===== src/rtl/rab_ar_sender.sv =====
// rab_ar_sender: consumes the RAB lookup FSM's registered decision. Accepted reads go out on the
// master AR channel. Dropped reads are queued in a small FIFO for the error/response generator.
// sent_o pulses for one cycle when the decision has been consumed.
// Optional feature: define RAB_AR_COHERENT_CACHE_EN to derive ARCACHE from cache_coherent_i
// instead of passing the original ARCACHE through.
module rab_ar_sender #(
  parameter int unsigned AXI_M_ADDR_WIDTH = 40,
  parameter int unsigned AXI_ID_WIDTH     = 8,
  parameter int unsigned AXI_USER_WIDTH   = 6,
  parameter int unsigned DROP_FIFO_DEPTH  = 4
) (
  input  logic                        Clk_CI,
  input  logic                        Rst_RBI,
  input  logic                        accept_i,
  input  logic                        drop_i,
  input  logic                        miss_i,
  input  logic                        prefetch_i,
  input  logic [AXI_M_ADDR_WIDTH-1:0] out_addr_i,
  input  logic                        cache_coherent_i,
  input  logic [AXI_ID_WIDTH-1:0]     in_id_i,
  input  logic [7:0]                  in_len_i,
  input  logic [AXI_USER_WIDTH-1:0]   in_user_i,
  input  logic [3:0]                  in_cache_i,
  output logic                        sent_o,
  output logic [AXI_M_ADDR_WIDTH-1:0] m_ar_addr_o,
  output logic [AXI_ID_WIDTH-1:0]     m_ar_id_o,
  output logic [7:0]                  m_ar_len_o,
  output logic [AXI_USER_WIDTH-1:0]   m_ar_user_o,
  output logic [3:0]                  m_ar_cache_o,
  output logic                        m_ar_valid_o,
  input  logic                        m_ar_ready_i,
  output logic [AXI_ID_WIDTH-1:0]     drop_id_o,
  output logic [7:0]                  drop_len_o,
  output logic                        drop_miss_o,
  output logic                        drop_prefetch_o,
  output logic                        drop_valid_o,
  input  logic                        drop_ready_i
);

  localparam int unsigned PtrW   = $clog2(DROP_FIFO_DEPTH);
  localparam int unsigned CntW   = PtrW + 1;
  localparam int unsigned EntryW = AXI_ID_WIDTH + 8 + 2;

  typedef enum logic [1:0] {StIdle, StAddr, StGuard} state_e;

  state_e state_q, state_d;
  logic   push, pop, latch, fifo_full;
  logic   [3:0] cache_d;

  logic [EntryW-1:0] mem_q [DROP_FIFO_DEPTH];
  logic [PtrW-1:0]   wptr_q, rptr_q;
  logic [CntW-1:0]   count_q;

`ifdef RAB_AR_COHERENT_CACHE_EN
  logic [3:0] unused_in_cache;
  assign unused_in_cache = in_cache_i;
  assign cache_d         = {4{cache_coherent_i}};
`else
  logic unused_cache_coherent;
  assign unused_cache_coherent = cache_coherent_i;
  assign cache_d               = in_cache_i;
`endif

  assign fifo_full    = (count_q == CntW'(DROP_FIFO_DEPTH));
  assign drop_valid_o = (count_q != '0);
  assign pop          = drop_valid_o & drop_ready_i;
  assign m_ar_valid_o = (state_q == StAddr);
  assign {drop_id_o, drop_len_o, drop_miss_o, drop_prefetch_o} = mem_q[rptr_q];

  // Decision FSM: drop wins over accept; GUARD gives the FSM one cycle to clear its registers.
  always_comb begin
    state_d = state_q;
    sent_o  = 1'b0;
    push    = 1'b0;
    latch   = 1'b0;
    unique case (state_q)
      StIdle: begin
        if (drop_i) begin
          if (!fifo_full) begin
            push    = 1'b1;
            sent_o  = 1'b1;
            state_d = StGuard;
          end
        end else if (accept_i) begin
          latch   = 1'b1;
          state_d = StAddr;
        end
      end
      StAddr: begin
        if (m_ar_ready_i) begin
          sent_o  = 1'b1;
          state_d = StGuard;
        end
      end
      StGuard: state_d = StIdle;
      default: state_d = StIdle;
    endcase
  end

  // State register.
  always_ff @(posedge Clk_CI or negedge Rst_RBI) begin
    if (!Rst_RBI) begin
      state_q <= StIdle;
    end else begin
      state_q <= state_d;
    end
  end

  // AR field registers, loaded once on accept and held through the handshake.
  always_ff @(posedge Clk_CI or negedge Rst_RBI) begin
    if (!Rst_RBI) begin
      m_ar_addr_o  <= '0;
      m_ar_id_o    <= '0;
      m_ar_len_o   <= '0;
      m_ar_user_o  <= '0;
      m_ar_cache_o <= '0;
    end else if (latch) begin
      m_ar_addr_o  <= out_addr_i;
      m_ar_id_o    <= in_id_i;
      m_ar_len_o   <= in_len_i;
      m_ar_user_o  <= in_user_i;
      m_ar_cache_o <= cache_d;
    end
  end

  // Drop-info FIFO; storage is cleared on reset so the head reads zero afterwards.
  always_ff @(posedge Clk_CI or negedge Rst_RBI) begin
    if (!Rst_RBI) begin
      for (int i = 0; i < int'(DROP_FIFO_DEPTH); i++) begin
        mem_q[i] <= '0;
      end
      wptr_q  <= '0;
      rptr_q  <= '0;
      count_q <= '0;
    end else begin
      if (push) begin
        mem_q[wptr_q] <= {in_id_i, in_len_i, miss_i, prefetch_i};
        wptr_q        <= wptr_q + PtrW'(1);
      end
      if (pop) begin
        rptr_q <= rptr_q + PtrW'(1);
      end
      if (push && !pop) begin
        count_q <= count_q + CntW'(1);
      end else if (pop && !push) begin
        count_q <= count_q - CntW'(1);
      end
    end
  end

endmodule


===== config.mk =====
export PLATFORM = ihp-sg13g2
export DESIGN_NAME = rab_ar_sender
export DESIGN_NICKNAME = d
export VERILOG_FILES = /design/src/rtl/rab_ar_sender.sv
export SDC_FILE = /design/constraint.sdc
export NUM_CORES = 1
export LEC_CHECK = 0
export ABC_AREA = 1
export CORE_ASPECT_RATIO = 1.2
export CORE_UTILIZATION = 50
export CTS_CLUSTER_SIZE = 4
export DETAILED_ROUTE_END_ITERATION = 12
export DONT_BUFFER_PORTS = 1
export GPL_ROUTABILITY_DRIVEN = 0
export PLACE_DENSITY_LB_ADDON = 0.08
export SYNTH_ARGS = -nofsm -noshare
export SYNTH_HDL_FRONTEND = slang
export SYNTH_SLANG_ARGS = --single-unit
export TNS_END_PERCENT = 20

===== constraint.sdc =====
create_clock -name Clk_CI -period 1.65 [get_ports Clk_CI]
set_clock_uncertainty 0.2 [all_clocks]
set_input_delay 0.4125 -clock Clk_CI [delete_from_list [all_inputs] [get_ports Clk_CI]]
set_output_delay 0.4125 -clock Clk_CI [all_outputs]
set_load 0.05 [all_outputs]

---- Yosys cells after proc, flatten, opt, wreduce, memory -nomap -nowiden ----
Index checks and enable logic that the tools add are counted.
storage, ports and cells
  output and inout bits ................... 87
  input port bits ......................... 75
  register bits after elaboration ......... 147
operators by class
  reductions and logical operators ........ 9
  eq/ne operators ......................... 5
  bitwise gates (word level) .............. 3
  order comparisons ....................... 3
  mux-type cells .......................... 21
  add/sub/neg operators ................... 4
operators with widths
  kind                   number
  $bwmux W72             1
  $mux W18               3
  $bmux W18 S2           1
  $demux W18 S2          1
  $mux W2                4
  $mux W1                7
  $ge A3 B3 Y1 const B   2
  $mux W3                2
  $ne A3 B3 Y1 const B   2
  $not A2 Y3             2
  $add A2 B1 Y2 const B  2
  $pmux W2 S2            1
  $add A3 B1 Y3 const B  1
  $eq A3 B3 Y1 const B   1
  $logic_and A1 B1 Y1    3
  $lt A3 B1 Y1 const B   1
  $reduce_and A3 Y1      1
  $reduce_bool A3 Y1     1
  $sub A3 B1 Y3 const B  1
  $eq A2 B1 Y1 const B   1
  $logic_not A1 Y1       2
  $logic_not A2 Y1       1
  $ne A2 B1 Y1 const B   1
  $pmux W1 S2            1
  other kinds (2)        2

---- Logic depth before layout (Yosys ltp) ----
Gate-level depths: netlist of run 1.
  depth after elaboration ................. 8
  mapped depth ............................ 10
  depth with buffers taken out ............ 8

---- Least setup slack after synthesis of run 1 ----
Ideal clock, no wire load.
  path type ............................... register -> output
  start ................................... register rptr_q[1]
  end ..................................... output drop_id_o[6]
  setup slack ............................. 117 ps
  cell stages (with the launch flop) ...... 6
  data arrival time ....................... 921 ps
  data required time ...................... 1037 ps
  cells stage by stage .................... dfrbpq_1 buf_2 inv_1 buf_2 a21oi_1 a22oi_1
between the ends
  word-level cells in the longest chain between the ends .. 4
ends and longest elaborated chain
  element                                       line  source
  from (decl)                                   51    logic [PtrW-1:0] wptr_q, rptr_q;
  from (signal assigned)                        141   rptr_q <= rptr_q + PtrW'(1);
  $not A2 Y3 (implied by the code)              68    assign {drop_id_o, drop_len_o, drop_miss_o, drop_prefetch_o} = mem_q[rptr_q];
  $bmux W18 S2                                  68
  $mux W18 (implied by the code) (2 in series)  68
  to (decl)                                     32    output logic [AXI_ID_WIDTH-1:0] drop_id_o,
Every way passes these cells. The select of a mux whose other input is x is not followed.

---- Worst setup path in the final report of run 1 ----
  start ................................... register rptr_q[0]
  end ..................................... output drop_len_o[7]
between the ends
  word-level cells in the longest chain between the ends .. 4
ends and longest elaborated chain
  element                                       line  source
  $not A2 Y3 (implied by the code)              68
  $bmux W18 S2                                  68
  $mux W18 (implied by the code) (2 in series)  68
  to (decl)                                     33    output logic [7:0] drop_len_o,
Every way passes these cells. The select of a mux whose other input is x is not followed.

==> summary.txt, run 1 <==
Status
  – Outcome: finished with violations
  – Failing checks: hold timing, fanout limit, setup timing

Timing
  – Max-fanout violation count: 2
  – Fin Setup TNS: -1110 ps
  – Endpoints failing hold: 12
  – Setup Viol. Count Final: 19
  – Tightest Pin Transition: 767 ps
  – Final hold slack: -29.2 ps
  – Slew Limit Fails: 0
  – Crit path time final: 1730 ps
  – Max-slew headroom: 0.694
  – Unrepaired setup endpoints after global routing: true
  – Crit share post-route: 1.05
  – Setup slack after layout: -82.6 ps
  – Max Clock Freq: 0.577 GHz

Logic synthesis
  – Most frequent cell after synthesis: nand2_1
  – Netlist cell types: 25
  – Top cells by area, synth: dfrbpq_1 61%, nand2_1 10%, mux2_1 7.6%
  – Simple-gate share of the synthesized area: 0.157
  – Most common library cells after synthesis: 168 x nand2_1, 147 x dfrbpq_1, 53 x o21ai_1, 50 x mux2_1, 42 x nand2_2
  – Post-Syn Area per Cell: 19.5 um^2
  – Synthesized instance count: 608
  – Largest family of logic cells by synthesized area: simple AND/OR/NAND/NOR gates
  – Cell Area, Synth: 11900 um^2
  – Sequential area share after synthesis: 0.606
  – Post-Synthesis Net Count: 683
  – Post-synthesis mux area share: 0.0764
  – Top cell type's share of synthesized area: 0.606
  – Yosys top cell by area: dfrbpq_1
  – Top FF cell, synth: dfrbpq_1
  – Synth Register Bits: 147
  – XOR/XNOR Fraction of Synth Area: 0.00366
  – Synth warn: 1
  – Post-synthesis compound-gate area fraction: 0.0888

Critical path
  – Sum of buffers and inverters on the critical path: 3
  – CP top delay family: buffers and inverters
  – Worst flop-to-flop path endpoint: mem_q[39]
  – CP endpoint kind: output pin
  – Worst path required time: 1040 ps
  – Crit-path cells: buf_8 > buf_8 > a21oi_1 > a22oi_1 > buf_8
  – Arrival @ worst endpoint: 1120 ps
  – CP startpoint kind: register
  – R2r setup slk: 250 ps
  – Slowest Stage Delay on Critical Path: 240 ps
  – Crit path kind: reg2out
  – Critical path's slowest cell: dfrbpq_2
  – Crit-path max FO: 8
  – Worst r2r path cells: 9
  – Worst reg2reg startpoint: state_q[1]
  – Critical path's most frequent cell: buf_8

Placed design
  – Post-DP HPWL: 16.4 mm
  – Number of buffers added on ports: 0
  – Placed insts: 652

GRT
  – Global route overflow: 0
  – First-pass GRT wire length: 37.6 mm
  – Largest net degree at the start of global routing: 148
  – Global Route Usage Sum: 0.0922
  – Initial antenna violation count: 0
  – Vias in the first global route: 5137

Floorplan
  – Die Area: 35800 um^2
  – Starting Density: 0.510
  – Core area: 23300 um^2
  – N_taps: 0
  – Die extent in x: 176 um
  – DIE HEIGHT: 204 um
  – Row count: 44
  – I/O Pins: 162

Worst hold path
  – Worst min-delay path category: in2async

CTS
  – Num CTS Buffers: 49
  – H-tree depth: 5
  – CTS Sinks: 147
  – Worst-path clk slew: 30 ps
  – Clk root buf: buf_8
  – Worst-Skew Late Latency: 360 ps
  – CTS tree: built
  – Clock Path Buffers: 3

Finish
  – Post-Layout Cell Count: 795
  – Sequential cell area: 7200 um^2
  – Area growth, synth to finish: 30.4%
  – Area occupied by multi-input gates: 3940 um^2
  – # diodes: 0
  – # nets final: 859
  – Share of post-route cells with drive strength above 1: 0.215
  – Total of fill cells in the finished design: 1022

Power and ir drop
  – Psw: 0.00559 W
  – Comb pwr share: 0.252
  – Leakage: 648 nW
  – Pint: 0.0123 W
  – Sw frac: 0.313
  – Clock Power Share: 0.233
  – PD cells: 1150 nW/um^2
  – Total Power: 0.0179 W
  – Sequential Power Share: 0.515
  – Peak supply drop: 10.8 mV

Routing
  – First-pass DRT Iterations: 4
  – WL per Instance: 31.1 um
  – Vias per cell: 6.06
  – DRC Markers: 0
  – Post-DRT Antenna Nets: 0
  – Routed Wire Length: 24.8 mm
  – Via count: 4814
  – Starting DRC count in detailed routing: 280

Flow run
  – Max-cap violations: 0
==> repair_timing <==
action,4_1_cts,5_1_grt
pin swaps,12,10
hold endpoints to repair,107,7
resized for setup,43,9
setup buffers,4,2
cloned,0,0
setup endpoints to repair,19,20
hold buffers,71,4
==> logic make-up (layout without fill, tap and decap cells) <==
logic type             count (synthesis)  count (layout)
buffers and inverters                 64             251
AND/OR/NAND/NOR                      232             232
XOR/XNOR                               3               3
AO/OA/AOI/OAI                        112             112
multiplexers                          50              50
flip-flops                           147             147
==> routing by layer <==
metal / up-vias / routed length (um) / track usage
Metal4: 0 / 437 / 0.00414
Metal3: 58 / 11400 / 0.147
Metal2: 2275 / 13000 / 0.226
Metal1: 2481 / - / -
Metal5: - / 0 / 0
==> how the worst max path moves through the flow <==
stage                    end  cells after the start  startpoint
6_report       drop_len_o[7]                      5   rptr_q[0]
5_1_grt        drop_len_o[2]                      6   rptr_q[0]
4_1_cts        drop_len_o[7]                      5   rptr_q[0]
3_5_place_dp       mem_q[20]                      5      drop_i
3_3_place_gp       mem_q[38]                      8      drop_i
2_1_floorplan   drop_id_o[6]                      5   rptr_q[1]
==> registers in the layout, summed over array words and instances (netlist names), 3 cells and up <==
| register | flops |
|---|---|
| count_q | 3 |
| m_ar_len_o | 8 |
| m_ar_cache_o | 4 |
| m_ar_addr_o | 40 |
| mem_q | 72 |
| m_ar_id_o | 8 |
| m_ar_user_o | 6 |
==> through the flow <==
| step | setup WS (ps) | utilization | area [um^2] | hold slack (ps) |
|---|---|---|---|---|
| floorplan | 117 | - | 11900 | 66.9 |
| global placement | 97.5 | 0.530 | 12300 | 78.3 |
| detailed placement | 82.9 | 0.530 | 12400 | 81.1 |
| CTS | -95.0 | 0.660 | 15400 | 1.94 |
| global route | -138 | 0.665 | 15500 | 5.16 |
| finish | -82.6 | 0.665 | 15500 | -29.2 |
==> final cells by class <==
type                       instances  share of cell area
sequential                       147               0.465
timing repair buffer             161               0.165
multi-input combinational        397               0.254
clock inverter                    13             0.00457
inverter                          28              0.0144
clock buffer                      49              0.0971
==> power by group through the flow <==
| stage | Sequential (W) | Clock (W) | Combinational, W |
|---|---|---|---|
| 6_report | 0.00919 | 0.00416 | 0.00451 |
| 5_1_grt | 0.00932 | 0.00437 | 0.00487 |
| 4_1_cts | 0.00918 | 0.00418 | 0.00446 |
| 3_5_place_dp | 0.00918 | 0 | 0.00399 |
| 3_3_place_gp | 0.00916 | 0 | 0.00392 |
| 2_1_floorplan | 0.00886 | 0 | 0.00266 |
==> worst register-to-register path, stage delays in order, from the launching register on <==
cell      delay (ps)
dfrbpq_1         180
nor2_2            80
nand2_2           60
nor2_2           140
nand3_1          180
buf_4            160
inv_16            30
buf_2            130
nand2_1           80
nand2_1           40
==> layout by cell type (no fill, tap or decap), types with 4 or more instances in the layout <==
| master | Yosys | routed |
|---|---|---|
| nand2_1 | 168 | 158 |
| dfrbpq_1 | 147 | 145 |
| dlygate4sd3_1 | 0 | 75 |
| buf_8 | 5 | 65 |
| o21ai_1 | 53 | 53 |
| nand2_2 | 42 | 52 |
| mux2_1 | 50 | 50 |
| inv_1 | 25 | 36 |
| a21oi_1 | 39 | 34 |
| buf_1 | 10 | 31 |
| buf_16 | 4 | 19 |
| a22oi_1 | 18 | 18 |
| buf_2 | 5 | 14 |
| nor2_1 | 8 | 8 |
| buf_4 | 12 | 6 |
| a21oi_2 | 0 | 5 |
| nand3_1 | 4 | 4 |
Note: power is estimated with default switching activity, not from simulation.
==> run 2, diff against run 1 <==
- ABC_AREA: 1 -> not set
==> run 2 against run 1 <==
Against the previous run: the flow still finishes with violations (hold timing, fanout limit, setup timing); register-to-register slack got worse by 40 ps; die area fell by 5.3%; sequential power fell by 2.2%; critical endpoint is now drop_id_o[5]; largest cell class unchanged.
==> summary.txt, run 2 <==
Routing
  – Metal2 WL: 10.2 mm
  – WL per Instance: 37.3 um
  – Vias per cell: 6.50
  – Post-DRT Antenna Nets: 0
  – Starting DRC count in detailed routing: 127
  – Metal4 Wirelength: 105 um
  – Routed Wire Length: 19.8 mm
  – First-pass DRT Iterations: 4
  – Metal3 Wirelength: 9.47 mm
  – DRC Markers: 0
  – Via count: 3451

CTS
  – CTS Sinks: 147
  – CTS tree: built
  – Clock Path Buffers: 3
  – H-tree depth: 5
  – Worst-Skew Late Latency: 360 ps
  – Worst-path clk slew: 20 ps
  – Num CTS Buffers: 49
  – Clk root buf: buf_8

Power and ir drop
  – PD cells: 1190 nW/um^2
  – Sw frac: 0.278
  – Sequential Power Share: 0.525
  – Peak supply drop: 21.6 mV
  – Pint: 0.0124 W
  – Psw: 0.00476 W
  – Clock Power Share: 0.241
  – Leakage: 600 nW
  – Comb pwr share: 0.234

Finish
  – Max FFs per register: 72
  – # nets final: 595
  – Area growth, synth to finish: 29.5%
  – Total of fill cells in the finished design: 872
  – Share of post-route cells with drive strength above 1: 0.173
  – Layout Utilization: 0.669
  – Largest register by flop count: mem_q
  – Commonest non-fill, non-tap cells in the layout: 143 x dfrbpq_1, 138 x mux2_1, 72 x dlygate4sd3_1, 51 x buf_8
  – # diodes: 0
  – Most common cell after layout, fill and taps aside: dfrbpq_1
  – Largest regs: mem_q x72, m_ar_addr_o x40

Floorplan
  – I/O Pins: 162
  – DIE HEIGHT: 198 um
  – Die Area: 33900 um^2
  – Die extent in x: 171 um
  – Core area: 21500 um^2
  – Starting Density: 0.517
  – N_taps: 0
  – Row count: 42

Timing
  – Fin Setup TNS: -906 ps
  – Crit path time final: 1720 ps
  – Endpoints failing hold: 62
  – Max-slew headroom: 0.834
  – Tightest Pin Transition: 417 ps
  – Setup slack after layout: -67.1 ps
  – Slew Limit Fails: 0
  – Setup Viol. Count Final: 18
  – Max-fanout violation count: 2
  – Final hold slack: -18.6 ps
  – Max Clock Freq: 0.582 GHz
  – Unrepaired setup endpoints after global routing: true
  – Crit share post-route: 1.04

GRT
  – Vias in the first global route: 3931
  – Global route overflow: 0
  – Largest net degree at the start of global routing: 148
  – Global Route Usage Sum: 0.0795
  – First-pass GRT wire length: 29.9 mm
  – Initial antenna violation count: 0

Logic synthesis
  – Most common library cells after synthesis: 147 x dfrbpq_1, 138 x mux2_1, 18 x mux4_1, 8 x buf_1
  – Most frequent cell after synthesis: dfrbpq_1
  – Cell Area, Synth: 11100 um^2
  – Netlist cell types: 25
  – Synthesized instance count: 370
  – Synth Register Bits: 147
  – Top cells by area, synth: dfrbpq_1 65%, mux2_1 23%, mux4_1 6.2%
  – Post-Synthesis Net Count: 445
  – Top cell type's share of synthesized area: 0.648
  – Post-Syn Area per Cell: 30.0 um^2
  – Top FF cell, synth: dfrbpq_1
  – Synth warn: 1
  – Sequential area share after synthesis: 0.648
  – Yosys top cell by area: dfrbpq_1

Critical path
  – CP endpoint kind: output pin
  – Arrival @ worst endpoint: 1100 ps
  – R2r setup slk: 210 ps
  – Crit-path max FO: 8
  – Worst path required time: 1040 ps
  – Crit path kind: reg2out
  – CP startpoint kind: register

Flow run
  – Max-cap violations: 0

Status
  – Failing checks: hold timing, fanout limit, setup timing
  – Outcome: finished with violations

Placed design
  – Number of buffers added on ports: 0
  – Post-DP HPWL: 12.9 mm

Worst hold path
  – Worst min-delay path category: in2async
run 2: kinds of logic after synthesis:
group / count (synthesis) / synth area share
XOR/XNOR: 5 / 0.00653
buffers and inverters: 31 / 0.0307
multiplexers: 156 / 0.287
AO/OA/AOI/OAI: 11 / 0.00963
AND/OR/NAND/NOR: 20 / 0.0176
flip-flops: 147 / 0.648
run 2: cell type report:
type | count | area, um^2 | share of cell area
clock buffer | 49 | 1500 | 0.105
clock inverter | 13 | 70.8 | 0.00492
inverter | 7 | 41.7 | 0.00290
multi-input combinational | 192 | 3570 | 0.248
sequential | 147 | 7210 | 0.501
timing repair buffer | 123 | 2000 | 0.139
run 2: power by group through the flow:
stage / logic [W] / registers (W) / clock network (W)
finish: 0.00402 / 0.00899 / 0.00413
floorplan: 0.00278 / 0.00868 / 0
global route: 0.00425 / 0.00915 / 0.00434
detailed placement: 0.00386 / 0.00901 / 0
CTS: 0.00400 / 0.00901 / 0.00417
global placement: 0.00382 / 0.00900 / 0
run 2: metrics by stage:
step | cells | area [um^2] | setup WS (ps) | total power, W
final | 531 | 14400 | -67.1 | 0.0171
after global routing | 531 | 14400 | -126 | 0.0177
after CTS | 528 | 14300 | -109 | 0.0172
after detailed placement | 393 | 11500 | 110 | 0.0129
after global placement | 393 | 11500 | 135 | 0.0128
after floorplan | 370 | 11100 | 76.5 | 0.0115
run 2: worst max-delay path, cell delays in order (launching register included):
cell,delay [ps]
dfrbpq_2,260
buf_16,120
mux4_1,370
run 2: what timing repair did:
action | 4_1_cts | 5_1_grt
pin swaps | 0 | 2
hold endpoints to repair | 144 | 15
setup endpoints to repair | 18 | 18
resized for setup | 5 | 8
setup buffers | 1 | 2
hold buffers | 72 | 1
run 2: path summary, 6_finish.rpt:
| path | cells past startpoint | endpoint | from |
|---|---|---|---|
| max | 2 | drop_id_o[5] | rptr_q[0] |
| min | 0 | m_ar_addr_o[26] | Rst_RBI |
| max reg2reg | 7 | mem_q[52] | state_q[1] |
| min reg2reg | 1 | wptr_q[1] | wptr_q[1] |
| max in group asynchronous | 1 | m_ar_id_o[0] | Rst_RBI |
| min in group Clk_CI | 3 | count_q[1] | drop_ready_i |
run 2: per-layer routing:
metal	share of wire	GRT usage
Metal2	0.52	0.190
Metal3	0.48	0.133
Metal4	0.0053	0
Metal5	0	0
==> run 3, diff against run 2 <==
- clock period: 1.65 -> 2 ns (I/O delays scaled with it)
==> run 3 against run 2 <==
Against the previous run: the flow finishes with violations (fanout limit); critical path depth did not move; power fell by 19%; core utilization fell by 6.3 points; sequential power fell by 18%; via count fell by 8.3%; register-to-register slack improved by 280 ps; largest cell class unchanged; global-route usage fell by 0.50 points; die area did not move; clock power fell by 18%; cell area fell by 9.5%.
==> summary.txt, run 3 (synthesis gave the netlist of run 2 again) <==
Timing
  – Max Clock Freq: 0.528 GHz
  – Setup Viol. Count Final: 0
  – Unrepaired setup endpoints after global routing: false
  – Crit share post-route: 0.947
  – Fin Setup TNS: 0 ps
  – Endpoints failing hold: 0
  – Slew Limit Fails: 0
  – Max-slew headroom: 0.879
  – Crit path time final: 1890 ps
  – Max-fanout violation count: 1
  – Tightest Pin Transition: 303 ps

Floorplan
  – Row count: 42
  – DIE HEIGHT: 198 um
  – N_taps: 0
  – Die Area: 33900 um^2
  – Starting Density: 0.517
  – Die extent in x: 171 um
  – Core area: 21500 um^2
  – I/O Pins: 162

Power and ir drop
  – Sw frac: 0.278
  – Psw: 0.00386 W
  – Sequential Power Share: 0.534
  – PD cells: 1070 nW/um^2
  – Leakage: 653 nW
  – Pint: 0.0100 W
  – Comb pwr share: 0.222
  – Peak supply drop: 22.1 mV
  – Clock Power Share: 0.245

Routing
  – DRC Markers: 0
  – First-pass DRT Iterations: 4
  – Via count: 3164
  – Starting DRC count in detailed routing: 95
  – Vias per cell: 6.95
  – Post-DRT Antenna Nets: 0
  – Routed Wire Length: 18.5 mm
  – WL per Instance: 40.7 um

Finish
  – Area growth, synth to finish: 17.3%
  – Max FFs per register: 72
  – Largest regs: mem_q x72, m_ar_addr_o x40
  – Post-Layout Cell Count: 455
  – Layout Utilization: 0.606
  – Commonest non-fill, non-tap cells in the layout: 146 x dfrbpq_1, 138 x mux2_1, 50 x buf_8, 23 x buf_1, 20 x inv_1
  – # diodes: 0
  – # nets final: 519
  – Share of post-route cells with drive strength above 1: 0.163
  – Most common cell after layout, fill and taps aside: dfrbpq_1
  – Largest register by flop count: mem_q
  – Total of fill cells in the finished design: 967

Placed design
  – Post-DP HPWL: 13.0 mm
  – Number of buffers added on ports: 0
  – Placed insts: 391

GRT
  – Metal4 usage: 0
  – Global route overflow: 0
  – Grt Metal2 use: 0.171
  – Initial antenna violation count: 0
  – First-pass GRT wire length: 28.2 mm
  – Vias in the first global route: 3663
  – Largest net degree at the start of global routing: 148
  – GRT Max-Usage Layer: Metal2
  – Metal3 Use GR: 0.130
  – Global Route Usage Sum: 0.0745

Critical path
  – Arrival @ worst endpoint: 1190 ps
  – Crit path kind: reg2out
  – CP startpoint kind: register
  – Crit-path max FO: 8
  – Worst path required time: 1300 ps
  – CP endpoint kind: output pin

Worst hold path
  – Worst min-delay path category: in2async

CTS
  – Worst-path clk slew: 20 ps
  – Clock Path Buffers: 3
  – CTS Sinks: 147
  – H-tree depth: 5
  – Num CTS Buffers: 49
  – CTS tree: built
  – Clk root buf: buf_8
  – Worst-Skew Late Latency: 370 ps

Flow run
  – Max-cap violations: 0

Status
  – Failing checks: fanout limit
  – Outcome: finished with violations
run 3: cell types whose count changed in the layout (fill, tap and decap cells not counted), sizes merged:
| cell | previous run | this run |
|---|---|---|
| dlygate4sd3 | 72 | 1 |
| buf | 99 | 95 |
| dlygate4sd2 | 1 | 0 |
run 3: worst paths after layout:
| check | from | to | slack [ps] | cells past startpoint |
|---|---|---|---|---|
| setup / recovery | rptr_q[1] | drop_id_o[6] | 110 | 2 |
| hold / removal | Rst_RBI | m_ar_addr_o[25] | 50 | 0 |
| setup reg to reg | count_q[0] | mem_q[59] | 490 | 6 |
| hold reg to reg | wptr_q[1] | wptr_q[1] | 110 | 1 |
| max in group asynchronous | Rst_RBI | m_ar_addr_o[15] | 1470 | 0 |
| min in group Clk_CI | drop_i | count_q[1] | 60 | 2 |
run 3: repair_timing:
action,CTS,global route
resized for setup,1,0
pin swaps,0,0
endpoints found under the setup margin,14,1
setup buffers,0,1
hold buffers,0,1
hold endpoints to repair,0,1
run 3: area by class of cell:
type	count	area [um^2]	share of cell area
clock buffer	49	1500	0.115
multi-input combinational	192	3570	0.274
timing repair buffer	47	644	0.0494
clock inverter	13	70.8	0.00543
inverter	7	38.1	0.00293
sequential	147	7200	0.553
run 3: stage by stage:
step | worst slack, ps | hold slack (ps) | instance area (um^2) | total power (W)
CTS | 16.2 | 1.73 | 13000 | 0.0140
detailed placement | 259 | 107 | 11400 | 0.0106
global placement | 272 | 93.2 | 11400 | 0.0105
finish | 106 | 53.5 | 13000 | 0.0139
floorplan | 273 | 80.8 | 11100 | 0.00945
global route | 9.37 | 31.2 | 13000 | 0.0144
run 3: power by group through the flow:
stage	combinational, W	clock [W]	sequential [W]
after global placement	0.00309	0	0.00743
final	0.00308	0.00339	0.00741
after floorplan	0.00229	0	0.00716
after global routing	0.00327	0.00358	0.00754
after detailed placement	0.00313	0	0.00744
after CTS	0.00313	0.00343	0.00744
run 3: routing by layer:
layer / vias up / wire, um / part of all wire
Metal1: 1646 / - / -
Metal2: 1496 / 9250 / 0.50
Metal3: 20 / 9110 / 0.49
Metal4: 2 / 128 / 0.0069
Metal5: - / 4 / 0.00022
run 3: worst max-delay path: stages (launching register included):
cell and delay [ps]:
dfrbpq_1 280, buf_2 230, mux4_1 320
